### src/rtl/btb_pkg.sv
// Shared definitions for the fully-associative branch target buffer.
//
// Contents:
//   CTR_W_DEFAULT   default width of the per-entry confidence counter
//   TAG_W           tag width (PC[31:2], instructions are word aligned)
//   btb_entry_t     per-entry valid / tag / target record
//   ctr_init_val    counter value written on allocation (weakly taken)
//   ctr_thresh_val  smallest counter value that predicts taken
//   ctr_max_val     saturation ceiling of the counter

package btb_pkg;

    localparam int CTR_W_DEFAULT = 2;
    localparam int TAG_W         = 30;

    // The counter is kept outside the struct because its width is a
    // module parameter and package typedefs cannot be parameterised.
    typedef struct packed {
        logic             valid;
        logic [TAG_W-1:0] tag;
        logic [31:0]      target;
    } btb_entry_t;

    function automatic int ctr_init_val(input int ctr_w);
        return 1 << (ctr_w - 1);
    endfunction

    function automatic int ctr_thresh_val(input int ctr_w);
        return 1 << (ctr_w - 1);
    endfunction

    function automatic int ctr_max_val(input int ctr_w);
        return (1 << ctr_w) - 1;
    endfunction

endpackage

### src/rtl/plru_tree.sv
// Tree pseudo-LRU replacement state for a fully-associative structure.
//
// Nodes are numbered heap style: node 1 is the root, the children of node n
// are 2n (lower-index half) and 2n+1 (upper-index half). A node bit of 0
// means the victim lies in the lower-index subtree.
//
// Ports:
//   clk, rst        clock, asynchronous active-high reset (clears all bits)
//   flush           synchronous clear of all bits, beats both touches
//   touch_a_valid   first touch request (applied first)
//   touch_a_idx     entry index of the first touch
//   touch_b_valid   second touch request (applied last, wins shared nodes)
//   touch_b_idx     entry index of the second touch
//   victim          entry currently selected for replacement

module plru_tree #(
    parameter int  ENTRIES = 8,
    localparam int IDX_W   = $clog2(ENTRIES)
) (
    input  logic             clk,
    input  logic             rst,
    input  logic             flush,
    input  logic             touch_a_valid,
    input  logic [IDX_W-1:0] touch_a_idx,
    input  logic             touch_b_valid,
    input  logic [IDX_W-1:0] touch_b_idx,
    output logic [IDX_W-1:0] victim
);

    logic [ENTRIES-1:1] bits;
    logic [ENTRIES-1:1] bits_next;

    // Walk root to leaf along the path of idx; every node on the way is
    // set to point at the sibling subtree, away from the touched entry.
    function automatic logic [ENTRIES-1:1] apply_touch(
        input logic [ENTRIES-1:1] cur,
        input logic [IDX_W-1:0]   idx
    );
        logic [ENTRIES-1:1] res;
        logic [IDX_W-1:0]   node;
        logic               dir;
        res  = cur;
        node = IDX_W'(1);
        for (int l = 0; l < IDX_W; l++) begin
            dir       = idx[IDX_W-1-l];
            res[node] = ~dir;
            node      = (node << 1) | IDX_W'(dir);
        end
        return res;
    endfunction

    always_comb begin
        bits_next = bits;
        if (touch_a_valid) begin
            bits_next = apply_touch(bits_next, touch_a_idx);
        end
        if (touch_b_valid) begin
            bits_next = apply_touch(bits_next, touch_b_idx);
        end
    end

    // Follow the node bits from the root; each bit chosen is one bit of
    // the victim index, most significant first.
    always_comb begin
        logic [IDX_W-1:0] node;
        logic             dir;
        node   = IDX_W'(1);
        victim = '0;
        for (int l = 0; l < IDX_W; l++) begin
            dir                = bits[node];
            victim[IDX_W-1-l]  = dir;
            node               = (node << 1) | IDX_W'(dir);
        end
    end

    always_ff @(posedge clk or posedge rst) begin
        if (rst) begin
            bits <= '0;
        end else if (flush) begin
            bits <= '0;
        end else begin
            bits <= bits_next;
        end
    end

endmodule

### src/rtl/btb_plru.sv
// Fully-associative branch target buffer with tree pLRU replacement.
//
// Lookup is purely combinational; updates from execute land on the next
// rising edge, so a lookup in the same cycle as an update sees old state.
//
// Parameters:
//   ENTRIES   number of entries (power of two, 2..64)
//   CTR_W     width of the per-entry saturating confidence counter
//
// Ports:
//   clk, rst        clock, asynchronous active-high reset
//   lookup_valid    fetch lookup is live (allows the pLRU touch)
//   lookup_pc       fetch PC
//   pred_hit        taken prediction available for lookup_pc
//   pred_target     predicted target (meaningless when pred_hit = 0)
//   upd_valid       resolved control transfer from execute
//   upd_pc          PC of the resolved branch
//   upd_target      resolved target
//   upd_taken       branch resolved taken
//   flush           synchronous invalidate-all

module btb_plru
    import btb_pkg::*;
#(
    parameter int ENTRIES = 8,
    parameter int CTR_W   = CTR_W_DEFAULT
) (
    input  logic        clk,
    input  logic        rst,
    input  logic        lookup_valid,
    input  logic [31:0] lookup_pc,
    output logic        pred_hit,
    output logic [31:0] pred_target,
    input  logic        upd_valid,
    input  logic [31:0] upd_pc,
    input  logic [31:0] upd_target,
    input  logic        upd_taken,
    input  logic        flush
);

    localparam int               IDX_W      = $clog2(ENTRIES);
    localparam logic [CTR_W-1:0] CTR_INIT   = CTR_W'(ctr_init_val(CTR_W));
    localparam logic [CTR_W-1:0] CTR_THRESH = CTR_W'(ctr_thresh_val(CTR_W));
    localparam logic [CTR_W-1:0] CTR_MAX    = CTR_W'(ctr_max_val(CTR_W));

    btb_entry_t       ent [ENTRIES];
    logic [CTR_W-1:0] ctr [ENTRIES];

    logic             lk_hit;
    logic [IDX_W-1:0] lk_idx;
    logic             up_hit;
    logic [IDX_W-1:0] up_hit_idx;
    logic             have_free;
    logic [IDX_W-1:0] free_idx;
    logic [IDX_W-1:0] victim;

    logic             upd_write;
    logic [IDX_W-1:0] upd_idx;
    logic [CTR_W-1:0] new_ctr;
    logic             new_valid;
    logic             touch_a_valid;
    logic             touch_b_valid;

    // Word-offset bits never take part in tag comparison.
    logic unused_pc_bits;
    assign unused_pc_bits = ^{lookup_pc[1:0], upd_pc[1:0]};

    // Tags are unique among valid entries, so at most one match exists and
    // a simple OR-style scan yields its index.
    always_comb begin
        lk_hit     = 1'b0;
        lk_idx     = '0;
        up_hit     = 1'b0;
        up_hit_idx = '0;
        for (int i = 0; i < ENTRIES; i++) begin
            if (ent[i].valid && ent[i].tag == lookup_pc[31:2]) begin
                lk_hit = 1'b1;
                lk_idx = IDX_W'(i);
            end
            if (ent[i].valid && ent[i].tag == upd_pc[31:2]) begin
                up_hit     = 1'b1;
                up_hit_idx = IDX_W'(i);
            end
        end
    end

    // Scan downwards so the lowest-index invalid entry is the one kept.
    always_comb begin
        have_free = 1'b0;
        free_idx  = '0;
        for (int i = ENTRIES - 1; i >= 0; i--) begin
            if (!ent[i].valid) begin
                have_free = 1'b1;
                free_idx  = IDX_W'(i);
            end
        end
    end

    assign pred_hit    = !rst && lk_hit && (ctr[lk_idx] >= CTR_THRESH);
    assign pred_target = ent[lk_idx].target;

    assign touch_a_valid = lookup_valid && lk_hit;

    // Update decode: hit-taken strengthens, hit-not-taken weakens and may
    // retire the entry, miss-taken allocates, miss-not-taken is ignored.
    always_comb begin
        upd_write     = 1'b0;
        upd_idx       = up_hit_idx;
        new_ctr       = ctr[up_hit_idx];
        new_valid     = 1'b1;
        touch_b_valid = 1'b0;
        if (upd_valid && !flush) begin
            if (up_hit) begin
                upd_write = 1'b1;
                if (upd_taken) begin
                    new_ctr       = (ctr[up_hit_idx] == CTR_MAX) ? CTR_MAX
                                                                 : ctr[up_hit_idx] + 1'b1;
                    touch_b_valid = 1'b1;
                end else begin
                    new_ctr       = (ctr[up_hit_idx] == '0) ? '0
                                                           : ctr[up_hit_idx] - 1'b1;
                    new_valid     = (new_ctr != '0);
                    touch_b_valid = new_valid;
                end
            end else if (upd_taken) begin
                upd_write     = 1'b1;
                upd_idx       = have_free ? free_idx : victim;
                new_ctr       = CTR_INIT;
                touch_b_valid = 1'b1;
            end
        end
    end

    // Only valid bits are reset; tag/target/counter are qualified by valid.
    always_ff @(posedge clk or posedge rst) begin
        if (rst) begin
            for (int i = 0; i < ENTRIES; i++) begin
                ent[i].valid <= 1'b0;
            end
        end else if (flush) begin
            for (int i = 0; i < ENTRIES; i++) begin
                ent[i].valid <= 1'b0;
            end
        end else if (upd_write) begin
            ent[upd_idx].valid <= new_valid;
            ctr[upd_idx]       <= new_ctr;
            if (upd_taken) begin
                ent[upd_idx].tag    <= upd_pc[31:2];
                ent[upd_idx].target <= upd_target;
            end
        end
    end

    plru_tree #(
        .ENTRIES(ENTRIES)
    ) u_plru (
        .clk          (clk),
        .rst          (rst),
        .flush        (flush),
        .touch_a_valid(touch_a_valid),
        .touch_a_idx  (lk_idx),
        .touch_b_valid(touch_b_valid),
        .touch_b_idx  (upd_idx),
        .victim       (victim)
    );

endmodule
### config.mk
export PLATFORM = asap7
export DESIGN_NAME = btb_plru
export DESIGN_NICKNAME = d
export VERILOG_FILES = /design/src/rtl/btb_pkg.sv /design/src/rtl/plru_tree.sv /design/src/rtl/btb_plru.sv
export SDC_FILE = /design/constraint.sdc
export NUM_CORES = 1
export LEC_CHECK = 0
export BUFFER_PORTS_ARGS = -buffer_cell BUFx2_ASAP7_75t_R
export CORE_AREA = 2.5 2.5 28.8 29
export CORNER = BC
export DETAILED_ROUTE_END_ITERATION = 16
export DIE_AREA = 0 0 31.3 31.5
export PLACE_DENSITY = 0.95
export SETUP_SLACK_MARGIN = 50.0
export SLEW_MARGIN = 20
export SYNTH_ARGS = -nofsm -noshare
export SYNTH_HDL_FRONTEND = slang
export SYNTH_SLANG_ARGS = --single-unit
### constraint.sdc
# times in ps, capacitances in fF
create_clock -name clk -period 710 [get_ports clk]
set_input_delay 0 -clock clk [delete_from_list [all_inputs] [get_ports clk]]
set_output_delay 0 -clock clk [all_outputs]
set_load 2 [all_outputs]
## Word level (Yosys, flattened, before mapping)

Memories as Yosys holds them, arrays and structs flattened.
Index checks and enable logic that the tools add are counted.
W data, S select, Z words.

- Shift operators: 0
- Reduce and logical (&&, ||, !) cells: 33
- Divide/modulo/power cells: 0
- Bitwise operators: 13
- Multiplexer cells: 108
- Add/subtract/negate cells: 2
- Equality and inequality tests: 17
- Multipliers: 0
- Order comparisons: 14

Operators by type and width:

| cell | number |
|---|---|
| $bwmux W504 | 3 |
| $mux W504 | 2 |
| $demux W63 S3 | 3 |
| $eq A30 B30 Y1 | 16 |
| $bmux W63 S3 | 1 |
| $mux W32 | 3 |
| $mux W3 | 24 |
| $mux W63 | 1 |
| $mux W62 | 1 |
| $mux W1 | 52 |
| $bwmux W7 | 4 |
| $logic_and A1 B1 Y1 | 26 |
| $mux W7 | 3 |
| $lt A2 B4 Y1 const B | 3 |
| $lt A3 B4 Y1 const B | 3 |
| $mux W2 | 6 |
| $or A3 B1 Y3 | 3 |
| $ge A4 B4 Y1 const B | 2 |
| $not A1 Y1 | 8 |
| $not A3 Y4 | 2 |
| $demux W1 S3 | 2 |
| $ge A3 B1 Y1 const B | 2 |
| $ge A2 B1 Y1 const B | 2 |
| $lt A4 B1 Y1 const B | 1 |
| 11 further kinds | 14 |

- Memory bits (writable): 16
- Bits of input ports: 102
- Latch bits: 0
- Logic and storage cells: 214
- Register bits after elaboration: 511
- Bits in read-only memories: 0
- Memories: 1
- Output and inout bits: 33

Memories:

| name | depth | bits a word | rd ports | clocked after Yosys merged registers in | write ports | line | source |
|---|---|---|---|---|---|---|---|
| ctr | 8 | 2 | 2 | 0 | 1 | btb_plru.sv:47 | `logic [CTR_W-1:0] ctr [ENTRIES];` |

## Longest topological paths before layout

Gate-level depths: netlist of run 1.

- Word-level depth: 23
- Gate-level depth with buffers: 18
- Gate-level depth less buffers: 11

## Cells and area by module

From an unflattened synthesis of run 1, not the netlist that was laid out.

- Cell total of the unflattened synthesis: 3,523
- Area total of the unflattened synthesis: 461.982 um^2

By module, submodules not included:

| module | seq. area each (um^2) | cells an instance | area each (um^2) | times used |
|---|---|---|---|---|
| btb_plru | 152.332 | 3,459 | 454.225 | 1 |
| plru_tree | 2.654 | 64 | 7.757 | 1 |

## Worst setup path after synthesis of run 1

Ideal clock, no wire load.

- Path type: reg2reg
- Start point: reg ent[43] in the netlist's numbering
- End point: reg ent[415] in the netlist's numbering
- Setup time: 15.0 ps
- Path buffers: 3
- Period minus slack after synthesis: 387.7 ps
- Stages on the path, launching flop included: 14
- Slack: 322.3 ps
- Required time: 695.0 ps
- Data arrival time: 372.7 ps
- Path through: DFFHQNx1 -> AO22x1 -> OR5x1 -> OR3x1 -> OR5x2 -> OA211x2 -> BUFx6f -> AND3x2 -> OR3x2 -> OR3x2 -> NOR2x2 -> BUFx12f -> BUFx12f -> AO21x2

- Cells in the longest elaborated chain, start to end: 14
- Elaborated cells between the ends (all ways): 22
- Those cells by class: 2 x order compare; 1 x eq/ne; 15 x mux; 1 x bitwise; 3 x reduce/logical

Ends and longest elaborated chain:

| item | line | source |
|---|---|---|
| start: declaration | btb_plru.sv:46 | `btb_entry_t ent [ENTRIES];` |
| $eq A30 B30 Y1 * | btb_plru.sv:80 | `if (ent[i].valid && ent[i].tag == upd_pc[31:2]) begin` |
| $logic_and A1 B1 Y1 * | btb_plru.sv:80 |  |
| $mux W3 | btb_plru.sv:80 |  |
| $mux W3 | btb_plru.sv:125 | `end else if (upd_taken) begin` |
| $mux W3 | btb_plru.sv:113 | `if (up_hit) begin` |
| $mux W3 | btb_plru.sv:112 | `if (upd_valid && !flush) begin` |
| $not A3 Y4 (not written as such) | btb_plru.sv:145, btb_plru.sv:148, btb_plru.sv:149 |  |
| $ge A4 B4 Y1 (not written as such) or $lt A4 B1 Y1 (tied branches) | btb_plru.sv:148 | `ent[upd_idx].tag <= upd_pc[31:2];` |
| $logic_and A1 B1 Y1 (not written as such) | btb_plru.sv:148 |  |
| $mux W62 (not written as such) | btb_plru.sv:148 |  |
| $demux W63 S3 | btb_plru.sv:148 |  |
| $bwmux W504 | btb_plru.sv:148 |  |
| $bwmux W504 | btb_plru.sv:149 | `ent[upd_idx].target <= upd_target;` |
| $mux W504 | btb_plru.sv:147 | `if (upd_taken) begin` |

Mark *: on every way between the ends. The rest lies on a longest branch, timed or not.
A chain may end at the register's enable or synchronous reset.

## Worst setup path in the final report of run 1

- Start point: reg ent[49] in the netlist's numbering
- End point: out pred_hit

- Cells in the longest elaborated chain, start to end: 6
- Elaborated cells between the ends (all ways): 8
- Those cells by class: 1 x order compare; 1 x eq/ne; 2 x mux; 3 x reduce/logical; 1 x memory

Ends and longest elaborated chain:

| item | line | source |
|---|---|---|
| $eq A30 B30 Y1 * | btb_plru.sv:76 | `if (ent[i].valid && ent[i].tag == lookup_pc[31:2]) begin` |
| $logic_and A1 B1 Y1 * | btb_plru.sv:76 |  |
| $mux W3 | btb_plru.sv:76 |  |
| $mem_v2 Z8 W2 | -- |  |
| $ge A2 B2 Y1 | btb_plru.sv:99 | `assign pred_hit = !rst && lk_hit && (ctr[lk_idx] >= CTR_THRESH);` |
| $logic_and A1 B1 Y1 * | btb_plru.sv:99 |  |
| end: declaration | btb_plru.sv:32 | `output logic pred_hit,` |

Marks and branches as above.

==> metrics.md, run 1 <==
| Metric | Value |
|---|---|
| Minimum clock period | 594 ps |
| # Post-CTS Setup Buffers | 0 |
| Clock tree buffer depth | 3 |
| Post_cts resized | 0 |
| Skew-Pair Late Insertion Delay | 83 ps |
| Sink Count | 527 |
| WHS Path Cells | 8 |
| Critical path peak fanout | 23 |
| Area of placed instances | 459 um2 |
| Critical path class | flip-flop to output pin |
| Reg-to-reg startpoint | ent[53]$_DFFE_PP_ |
| Most common cell after layout, fill and taps aside | DFFHQNx1 |
| Hold Crit Start | upd_target[9] |
| Worst slew pin tran | 213 ps |
| Cell mode on critical path | OR4x1 |
| Nets@finish | 3859 |
| Final Util | 0.722 |
| CTS Buf Count | 28 |
| Vias in the first global route | 32900 |
| Inst Count DP | 3641 |
| Grt total ovfl | 0 |
| Top Family by Delay on Critical Path | simple AND/OR/NAND/NOR gates |
| Total GRT Usage | 0.159 |
| Die H | 31.5 um |
| First-pass GRT wire length | 19.5 mm |
| Worst r2r dst | ent[198]$_DFFE_PP_ |
| Leakage | 342 nW |
| Cell Pwr Density | 5630 mW/mm2 |
| Syn Inst Count | 3547 |
| Yosys warns | 9 |
| Worst EP required | 710 ps |
| Share of cells above drive strength 1 | 0.384 |
| Max Slew Vio Count | 0 |
| Clock slew at reported path FFs | 20 ps |
| First-pass iteration count of the detailed router | 5 |
| Max-slew headroom | 0.336 |
| Final ANT Viol Nets | 0 |
| Routed length per instance | 3.40 um |
| Max incr delay on CP | 89 ps |
| Routability congestion estimate | 0.627 |
| Finish-stage setup viols | 0 |
| Critical path startpoint category | flip-flop |
| Fin crit share | 0.837 |
| Max Cap Viol | 0 |
| H-tree depth | 1 |
| Largest net degree at the start of global routing | 120 |
| Design area | 496 um2 |
| Layout area overhead | 6.60% |
| Netlist Area Pre-Place | 466 um2 |
| Antenna diodes | 0 |
| Synth unique cells | 53 |
| Non-Filler Instances | 4021 |
| Worst R2R Path Depth | 12 |
| Register area | 155 um2 |
| I/O pin cnt | 135 |
| Routed vias | 37300 |
| CP cell instances | XNOR2x2 > OR4x1 > OR4x1 > OR4x1 > NAND2x1 > AO21x1 > AO21x1 > OA21x2 > NOR2x1 > OA211x2 > BUFx2 |
| Worst-case clock skew | 12.2 ps |
| Worst Hold Path EP | ent[324]$_DFFE_PP_ |
| Ys flop type | DFFHQNx1 |
| FF+latch count, synth | 527 |
| DP Wirelength | 7.41 mm |
| PortBufs | 130 |
| DR iter-0 viols | 1091 |
| Filler Cell Count | 2732 |
| Buf/Inv on CP | 1 |
| Worst min path class | primary input to flip-flop |
| Worst reg2reg setup slack | 186 ps |
| CTS tree | done |
| Row count | 97 |
| Highest Clock Rate | 1.68 GHz |
| Critical Path End Type | output pin |
| DRC Markers | 0 |
| Root Driver | BUFx8 |
| Final Hold Fails | 0 |
| Total wire length | 13.7 mm |
| Worst EP arrival | 594 ps |
| Final Power | 2.79 mW |
| Multi-input logic area | 282 um2 |
| Total die area | 986 um2 |
| Core Box Area | 687 um2 |
| Initial Util | 0.677 |
| Die W | 31.3 um |
| Synthesized area per cell | 0.131 um2 |
| Status | completed |
| Async S/R FF share, synth | 0.0285 |
| Vias per inst | 9.27 |
| Most frequent cells in the layout | 512 x DFFHQNx1, 490 x NOR2x1, 460 x BUFx2 |
| Max IR drop VDD | 3.74 mV |
| Fin Setup TNS | 0 ps |
| Unrepaired setup endpoints after global routing | no |
| Post-synthesis sequential area ratio | 0.333 |
| Max stage delay cell, worst path | NAND2x1 |
## cells by family (layout without fill, tap and decap cells)
| logic type | after synthesis | after routing | synth area share |
|---|---|---|---|
| xor+xnor | 281 | 281 | 0.0968 |
| simple gates | 1305 | 1305 | 0.262 |
| compound gates | 1068 | 1068 | 0.246 |
| other cells | 1 | 15 | 0.0000939 |
| buf+inv | 365 | 582 | 0.0622 |
| flops | 527 | 527 | 0.333 |
## sequential cells by signal, summed over array words and instances (netlist names)
| name | flops |
|---|---|
| ctr | 16 |
| ent | 504 |
| u_plru.bits | 7 |
## power by group
group | switching, mW | internal [mW] | total [mW]
sequential | 0.0916 | 1.22 | 1.31
clock | 0.439 | 0.438 | 0.877
combinational | 0.261 | 0.346 | 0.607
total | 0.791 | 2.00 | 2.79
## worst max path at each step
stage,to,cells after the start,start,slack [ps]
5_1_grt,pred_hit,11,ent[49]$_DFFE_PP_,109
2_1_floorplan,ent[415]$_DFFE_PP_,13,ent[43]$_DFFE_PP_,322
3_3_place_gp,ent[198]$_DFFE_PP_,13,upd_pc[2],204
3_5_place_dp,ent[415]$_DFFE_PP_,13,upd_pc[26],203
6_report,pred_hit,11,ent[49]$_DFFE_PP_,116
4_1_cts,pred_hit,11,ent[49]$_DFFE_PP_,126
## layer usage
metal | global-route usage | wire length [um] | vias up
M1 | - | - | 12700
M2 | 0.322 | 3530 | 19100
M3 | 0.313 | 6280 | 4356
M4 | 0.0786 | 2800 | 937
M5 | 0.0621 | 953 | 105
M6 | 0.000925 | 115 | 6
M7 | 0.00135 | 13 | -
## worst reg2reg max path: stages (launching register included)
cell and delay, ps:
DFFHQNx1 58, AO22x1 30, OR5x1 40, OR3x1 23, OR5x2 48, OA211x2 45, AND3x2 21, NOR2x1 33
NAND2x2 23, OR4x2 70, BUFx6f 41, NAND2x1 62, OA21x2 20
## layout make-up
class	instances	share of cell area
clock buffers	38	0.0211
clock inverters	13	0.00596
inverters	53	0.00470
multi-input cells	2654	0.568
flip-flops and latches	527	0.312
well taps	243	0.0143
tie cells	15	0.00132
repair buffers	478	0.0727
## cell usage after synthesis (6+ instances only)
cell / count / area [um2]
AND2x2: 182 / 15.9
AND3x1: 32 / 2.80
XOR2x2: 113 / 18.1
OAI22x1: 54 / 7.87
NAND3x1: 12 / 1.92
OR2x2: 68 / 5.95
AO22x1: 82 / 10.8
OR4x1: 96 / 9.80
AND4x1: 65 / 6.63
OA222x2: 17 / 2.97
DFFASRHQNx1: 15 / 5.69
AOI211x1: 10 / 1.75
AOI21x1: 32 / 3.73
AOI22x1: 13 / 1.90
AND5x1: 13 / 1.52
BUFx12f: 7 / 1.84
NOR2x1: 492 / 43.0
DFFHQNx1: 512 / 149
BUFx2: 207 / 15.1
AO21x2: 60 / 6.12
AOI221x1: 6 / 1.22
XNOR2x2: 166 / 26.6
BUFx6f: 17 / 2.48
AO221x1: 22 / 3.21
BUFx3: 77 / 6.74
OA22x2: 16 / 2.33
OR5x1: 39 / 4.55
OA211x2: 17 / 1.98
NOR3x1: 33 / 5.29
INVx1: 52 / 2.27
OR3x1: 54 / 4.72
AO21x1: 445 / 38.9
OA21x2: 248 / 25.3
NAND2x1: 207 / 18.1
OAI21x1: 28 / 3.27
## timing repair
action                                  in CTS  in global routing
endpoints found under the setup margin       0                  0
hold endpoints to repair                   542                  0
hold buffers                               328                  0
## metrics by stage
step	hold slack (ps)	setup slack [ps]
finish	2.54	116
global route	2.62	109
CTS	0.0781	126
detailed placement	23.3	203
global placement	23.4	204
floorplan	3.58	322
(Power assumes the default switching activity.)
==> inputs of run 2 (changes only) <==
Settings changed: CORE_AREA 2.5 2.5 28.8 29 to 2.5 2.5 31.2 31.4, DIE_AREA 0 0 31.3 31.5 to 0 0 33.7 33.9, PLACE_DENSITY 0.95 to 0.91.
Clock period 710 ps to 511 ps, I/O delays scaled along.
==> run 2 against run 1 <==
Worst setup slack lost 96 ps; power increased by 40%; utilization shrank 10 points; clock skew increased by 1.4 ps; critical path depth increased by 1; die area up 16%; non-clock buffer count up 99; sequential share of layout area fell by 0.61 points.
==> metrics.md, run 2 (synthesis results as in run 1) <==
| Metric | Value |
|---|---|
| Status | completed |
| CTS tree | done |
| PortBufs | 130 |
| Clock slew at reported path FFs | 17 ps |
| Final worst slack | 19.5 ps |
| Filler Cell Count | 3425 |
| Number of flip-flops in the largest register | 504 |
| Nets@finish | 3961 |
| I/O pin cnt | 135 |
| Finish-stage setup viols | 0 |
| M4 Resource Use GR | 0.0607 |
| Worst slew pin tran | 268 ps |
| Die H | 33.9 um |
| Minimum clock period | 491 ps |
| Highest Clock Rate | 2.03 GHz |
| DR iter-0 viols | 1058 |
| Max stage delay cell, worst path | DFFHQNx1 |
| Vias in the first global route | 32000 |
| Max Slew Vio Count | 0 |
| Max incr delay on CP | 61 ps |
| Max-slew headroom | 0.164 |
| First-pass iteration count of the detailed router | 5 |
| First-pass GRT wire length | 18.9 mm |
| Clock tree buffer depth | 3 |
| GRT M2 Usage | 0.273 |
| Max Cap Viol | 0 |
| Layout area overhead | 9.04% |
| Row count | 106 |
| Critical path startpoint category | flip-flop |
| Initial Util | 0.568 |
| Largest Register | ent |
| Routability congestion estimate | 0.651 |
| Critical Path End Type | flip-flop |
| Share of cells above drive strength 1 | 0.410 |
| Final Hold Fails | 0 |
| WHS Path Cells | 7 |
| Sink Count | 527 |
| WHS | 3.85 ps |
| Routed length per instance | 3.21 um |
| Antenna diodes | 0 |
| Worst EP arrival | 559 ps |
| Worst R2R Path Depth | 12 |
| Unrepaired setup endpoints after global routing | yes |
| Global route hottest layer | M2 |
| Total GRT Usage | 0.131 |
| Vias per inst | 8.85 |
| H-tree depth | 1 |
| DRC Markers | 0 |
| Total die area | 0.00114 mm2 |
| Fin Setup TNS | 0 ps |
| DP Wirelength | 7.94 mm |
| M3 Use GR | 0.261 |
| Root Driver | BUFx8 |
| Most frequent cells in the layout | 488 x NOR2x1, 483 x DFFHQNx1, 455 x BUFx2 |
| Worst EP required | 579 ps |
| Die W | 33.7 um |
| Post-Place Worst Slack | 60.4 ps |
| CTS Buf Count | 28 |
| Cell Pwr Density | 7730 mW/mm2 |
| Routed vias | 36700 |
| Max IR drop VDD | 3.88 mV |
| Worst min path class | primary input to flip-flop |
| Most common cell after layout, fill and taps aside | NOR2x1 |
| Largest net degree at the start of global routing | 65 |
| Fin crit share | 0.962 |
| Final Power | 3.92 mW |
| Worst-case clock skew | 13.6 ps |
| Total wire length | 13.3 mm |
| Leakage | 357 nW |
| Top Registers | ent x504, ctr x16, u_plru.bits x7 |
| Final ANT Viol Nets | 0 |
| Grt total ovfl | 0 |
| Skew-Pair Late Insertion Delay | 84 ps |
| Critical path class | flip-flop to flip-flop |
| Critical path peak fanout | 64 |
| CP cell instances | AO22x1 > OR5x1 > OR4x1 > OA33x2 > OA211x2 > AND3x2 > NOR2x2 > NAND2x2 > OR4x2 > BUFx6f > NAND2x1 > OA21x2 |
| Core Box Area | 819 um2 |
[run 2: cell types whose count changed in the layout (fill, tap and decap cells not counted), moves of 4 or more]
cell / change
BUFx6f: +13
DFFHQNx1: -29
DFFHQNx2: +29
BUFx4f: +6
BUFx2: -5
AND2x2: -4
BUFx3: +86
AND2x4: +4
[run 2: cell type report]
| class | count | area (um2) | share of cell area |
|---|---|---|---|
| sequential | 527 | 155 | 0.306 |
| clock buffer | 43 | 11.6 | 0.0228 |
| multi-input combinational | 2657 | 283 | 0.557 |
| tie | 15 | 0.656 | 0.00129 |
| timing repair buffer | 577 | 45.9 | 0.0904 |
| clock inverter | 8 | 1.37 | 0.00270 |
| inverter | 53 | 2.33 | 0.00459 |
| tap | 266 | 7.76 | 0.0153 |
[run 2: power breakdown]
| group | total (mW) | internal [mW] | switching (mW) |
|---|---|---|---|
| combinational | 0.861 | 0.495 | 0.367 |
| clock | 1.25 | 0.659 | 0.590 |
| sequential | 1.81 | 1.70 | 0.117 |
[run 2: worst max-delay path: cells and delay by family (launching register included)]
kind,cells,cell delay [ps]
AND/OR/NAND/NOR,7,193
AO/OA/AOI/OAI,4,126
flip-flops,1,61
buffers and inverters,1,20
[run 2: final timing paths]
kind                                    startpoint              endpoint  slack [ps]
worst max-delay path            ent[231]$_DFFE_PP_    ent[190]$_DFFE_PP_          20
worst min-delay path                upd_target[24]    ent[402]$_DFFE_PP_           4
worst max register to register  ent[231]$_DFFE_PP_    ent[190]$_DFFE_PP_          20
worst min register to register  ent[256]$_DFFE_PP_    ent[256]$_DFFE_PP_          45
max in group asynchronous                      rst  ent[188]$_DFFE_PP0P_         474
min in group asynchronous                      rst   ent[62]$_DFFE_PP0P_           7
[run 2: layer usage]
layer	routed length, um	share of wire
M3	6130	0.46
M5	815	0.061
M2	3690	0.28
M7	19	0.0014
M6	83	0.0062
M4	2580	0.19
[run 2: per-stage QoR]
step | cell area, um2 | utilization | instances
after floorplan | 466 | - | 3561
after global placement | 465 | 0.568 | 3721
after detailed placement | 465 | 0.568 | 3721
after CTS | 503 | 0.614 | 4110
after global routing | 508 | 0.620 | 4146
final | 508 | 0.620 | 4146
[run 2: timing repair]
item,CTS,global route
cloned,2,3
pin swaps,1,8
hold buffers,328,0
resized for setup,23,40
setup buffers,8,33
endpoints found under the setup margin,31,114
hold endpoints to repair,542,0
==> inputs of run 3 (changes only) <==
Settings changed: CORE_AREA 2.5 2.5 31.2 31.4 to 1 1 29.7 29.9, DIE_AREA 0 0 33.7 33.9 to 0 0 30.7 30.9, MAX_ROUTING_LAYER set to M5, SLEW_MARGIN 20 to unset.
==> run 3 against run 2 <==
Register-to-register slack better by 5 ps; sequential share of layout area up 0.089 points; wire length down 0.92%; count of clock-buffer cells in the layout down 1; global-route usage up 7.8 points; via count up 0.82%; clock power down 6%; critical endpoint is now ent[5]$_DFFE_PP_.
==> metrics.md, run 3 (synthesis results as in run 1) <==
| Metric | Value |
|---|---|
| Clock tree buffer depth | 3 |
| Reg-to-reg startpoint | ent[44]$_DFFE_PP_ |
| M4 Resource Use GR | 0.0536 |
| Fin Setup TNS | 0 ps |
| Grt total ovfl | 0 |
| Routed length per instance | 3.18 um |
| Final Hold Fails | 0 |
| Total GRT Usage | 0.209 |
| Vias per inst | 8.93 |
| Sink Count | 527 |
| Number of flip-flops in the largest register | 504 |
| Skew-Pair Late Insertion Delay | 83 ps |
| First-pass iteration count of the detailed router | 4 |
| DR iter-0 viols | 1097 |
| Nets@finish | 3959 |
| Initial Util | 0.567 |
| Global route hottest layer | M2 |
| Unrepaired setup endpoints after global routing | no |
| Worst min path class | primary input to flip-flop |
| Cell Pwr Density | 7620 mW/mm2 |
| Status | completed |
| Worst EP required | 579 ps |
| Non-Filler Instances | 4145 |
| Max Cap Viol | 0 |
| Row count | 106 |
| Antenna diodes | 0 |
| Worst-case clock skew | 12.8 ps |
| PortBufs | 130 |
| Crit path to | ent[5]$_DFFE_PP_ |
| Worst r2r dst | ent[5]$_DFFE_PP_ |
| Max incr delay on CP | 56 ps |
| Inst Count DP | 3729 |
| Fin crit share | 0.951 |
| Highest Clock Rate | 2.06 GHz |
| Total wire length | 13.2 mm |
| Worst EP arrival | 554 ps |
| Vias in the first global route | 31800 |
| Top Registers | ent x504, ctr x16, u_plru.bits x7 |
| Finish-stage setup viols | 0 |
| Routed vias | 37000 |
| Crit path from | ent[44]$_DFFE_PP_ |
| Clock slew at reported path FFs | 17 ps |
| M3 Use GR | 0.335 |
| Worst slew pin tran | 236 ps |
| Largest net degree at the start of global routing | 65 |
| Die W | 30.7 um |
| Cell mode on critical path | NOR2x1 |
| Share of cells above drive strength 1 | 0.407 |
| Layout area overhead | 8.63% |
| Critical path startpoint category | flip-flop |
| Die H | 30.9 um |
| Core Box Area | 821 um2 |
| Critical Path End Type | flip-flop |
| H-tree depth | 1 |
| Most frequent cells in the layout | 492 x DFFHQNx1, 487 x NOR2x1, 460 x BUFx2 |
| GRT M2 Usage | 0.357 |
| Routability congestion estimate | 0.761 |
| Most common cell after layout, fill and taps aside | DFFHQNx1 |
| CP cell instances | AO22x1 > OR5x1 > OR3x1 > OR5x2 > OA211x2 > AND3x2 > NOR2x1 > BUFx3 > OR4x2 > NOR2x2 > BUFx6f > NOR2x1 > AO21x1 |
| Largest Register | ent |
| Final Power | 3.85 mW |
| Root Driver | BUFx8 |
| Max stage delay cell, worst path | DFFHQNx2 |
| Minimum clock period | 486 ps |
| CTS Buf Count | 28 |
| Max-slew headroom | 0.263 |
| Max Slew Vio Count | 0 |
| Final ANT Viol Nets | 0 |
| DRC Markers | 0 |
| Critical path peak fanout | 64 |
| Max IR drop VDD | 4.17 mV |
| Leakage | 353 nW |
| Worst R2R Path Depth | 13 |
| Hold Crit Start | upd_target[16] |
| Worst reg2reg setup slack | 25 ps |
| DP Wirelength | 7.81 mm |
| Total die area | 949 um2 |
| I/O pin cnt | 135 |
| Critical path class | flip-flop to flip-flop |
| CTS tree | done |
| First-pass GRT wire length | 19.0 mm |
run 3: changes by cell type in the layout (fill, tap and decap cells not counted), moves of 2 or more:
cell | previous run | this run
INVx3 | 2 | 5
AND2x4 | 4 | 1
BUFx3 | 93 | 102
BUFx8 | 3 | 5
INVx5 | 2 | 0
BUFx4f | 7 | 3
BUFx2 | 455 | 460
AND2x2 | 178 | 181
DFFHQNx2 | 29 | 20
DFFHQNx1 | 483 | 492
BUFx12f | 3 | 1
BUFx6f | 25 | 15
run 3: area by class of cell:
class / count / area [um2]
Multi-Input combinational cell: 2657 / 283
Inverter: 53 / 2.33
Fill cell: 3525 / 315
Clock inverter: 10 / 1.44
Tie cell: 15 / 0.656
Tap cell: 266 / 7.76
Clock buffer: 42 / 10.7
Sequential cell: 527 / 155
Timing Repair Buffer: 575 / 45.1
run 3: repair_timing:
item / in CTS / in global routing
pin swaps: 2 / 3
hold buffers: 325 / 0
endpoints found under the setup margin: 32 / 79
cloned: 3 / 0
hold endpoints to repair: 542 / 0
gates resized for setup: 16 / 18
setup buffers: 7 / 29
run 3: power by group:
group          internal (mW)  leakage [nW]  total (mW)  switching (mW)
sequential              1.70          67.9        1.82           0.122
clock                  0.602          11.3        1.18           0.582
combinational          0.490           274       0.851           0.360
total                   2.79           353        3.85            1.06
run 3: worst min-delay path by stage:
stage,slack (ps),to,cells past startpoint
2_1_floorplan,4,ent[441]$_DFFE_PP_,1
3_3_place_gp,24,ent[466]$_DFFE_PP_,2
3_5_place_dp,25,ent[7]$_DFFE_PP_,2
4_1_cts,0.1,ent[252]$_DFFE_PP_,7
5_1_grt,0.7,ent[16]$_DFFE_PP_,7
6_report,2,ent[142]$_DFFE_PP_,7
run 3: critical path: cells and delay by family (launching register included):
family          cells  cell delay [ps]
simple gates        8              205
compound gates      3               83
flops               1               56
buf+inv             2               48
run 3: per-stage QoR:
stage               area, um2  setup WS, ps  utilization  hold slack [ps]
detailed placement        465          62.8        0.567             24.7
finish                    506          25.0        0.616             2.38
global placement          465          67.9        0.567             24.4
global route              506          43.7        0.616            0.734
CTS                       503          50.2        0.613            0.104
floorplan                 466           123            -             3.58
run 3: per-layer routing:
metal	part of all wire	wire length (um)
M2	0.29	3780
M7	0	0
M3	0.48	6390
M4	0.19	2510
M6	0	0
M5	0.039	521
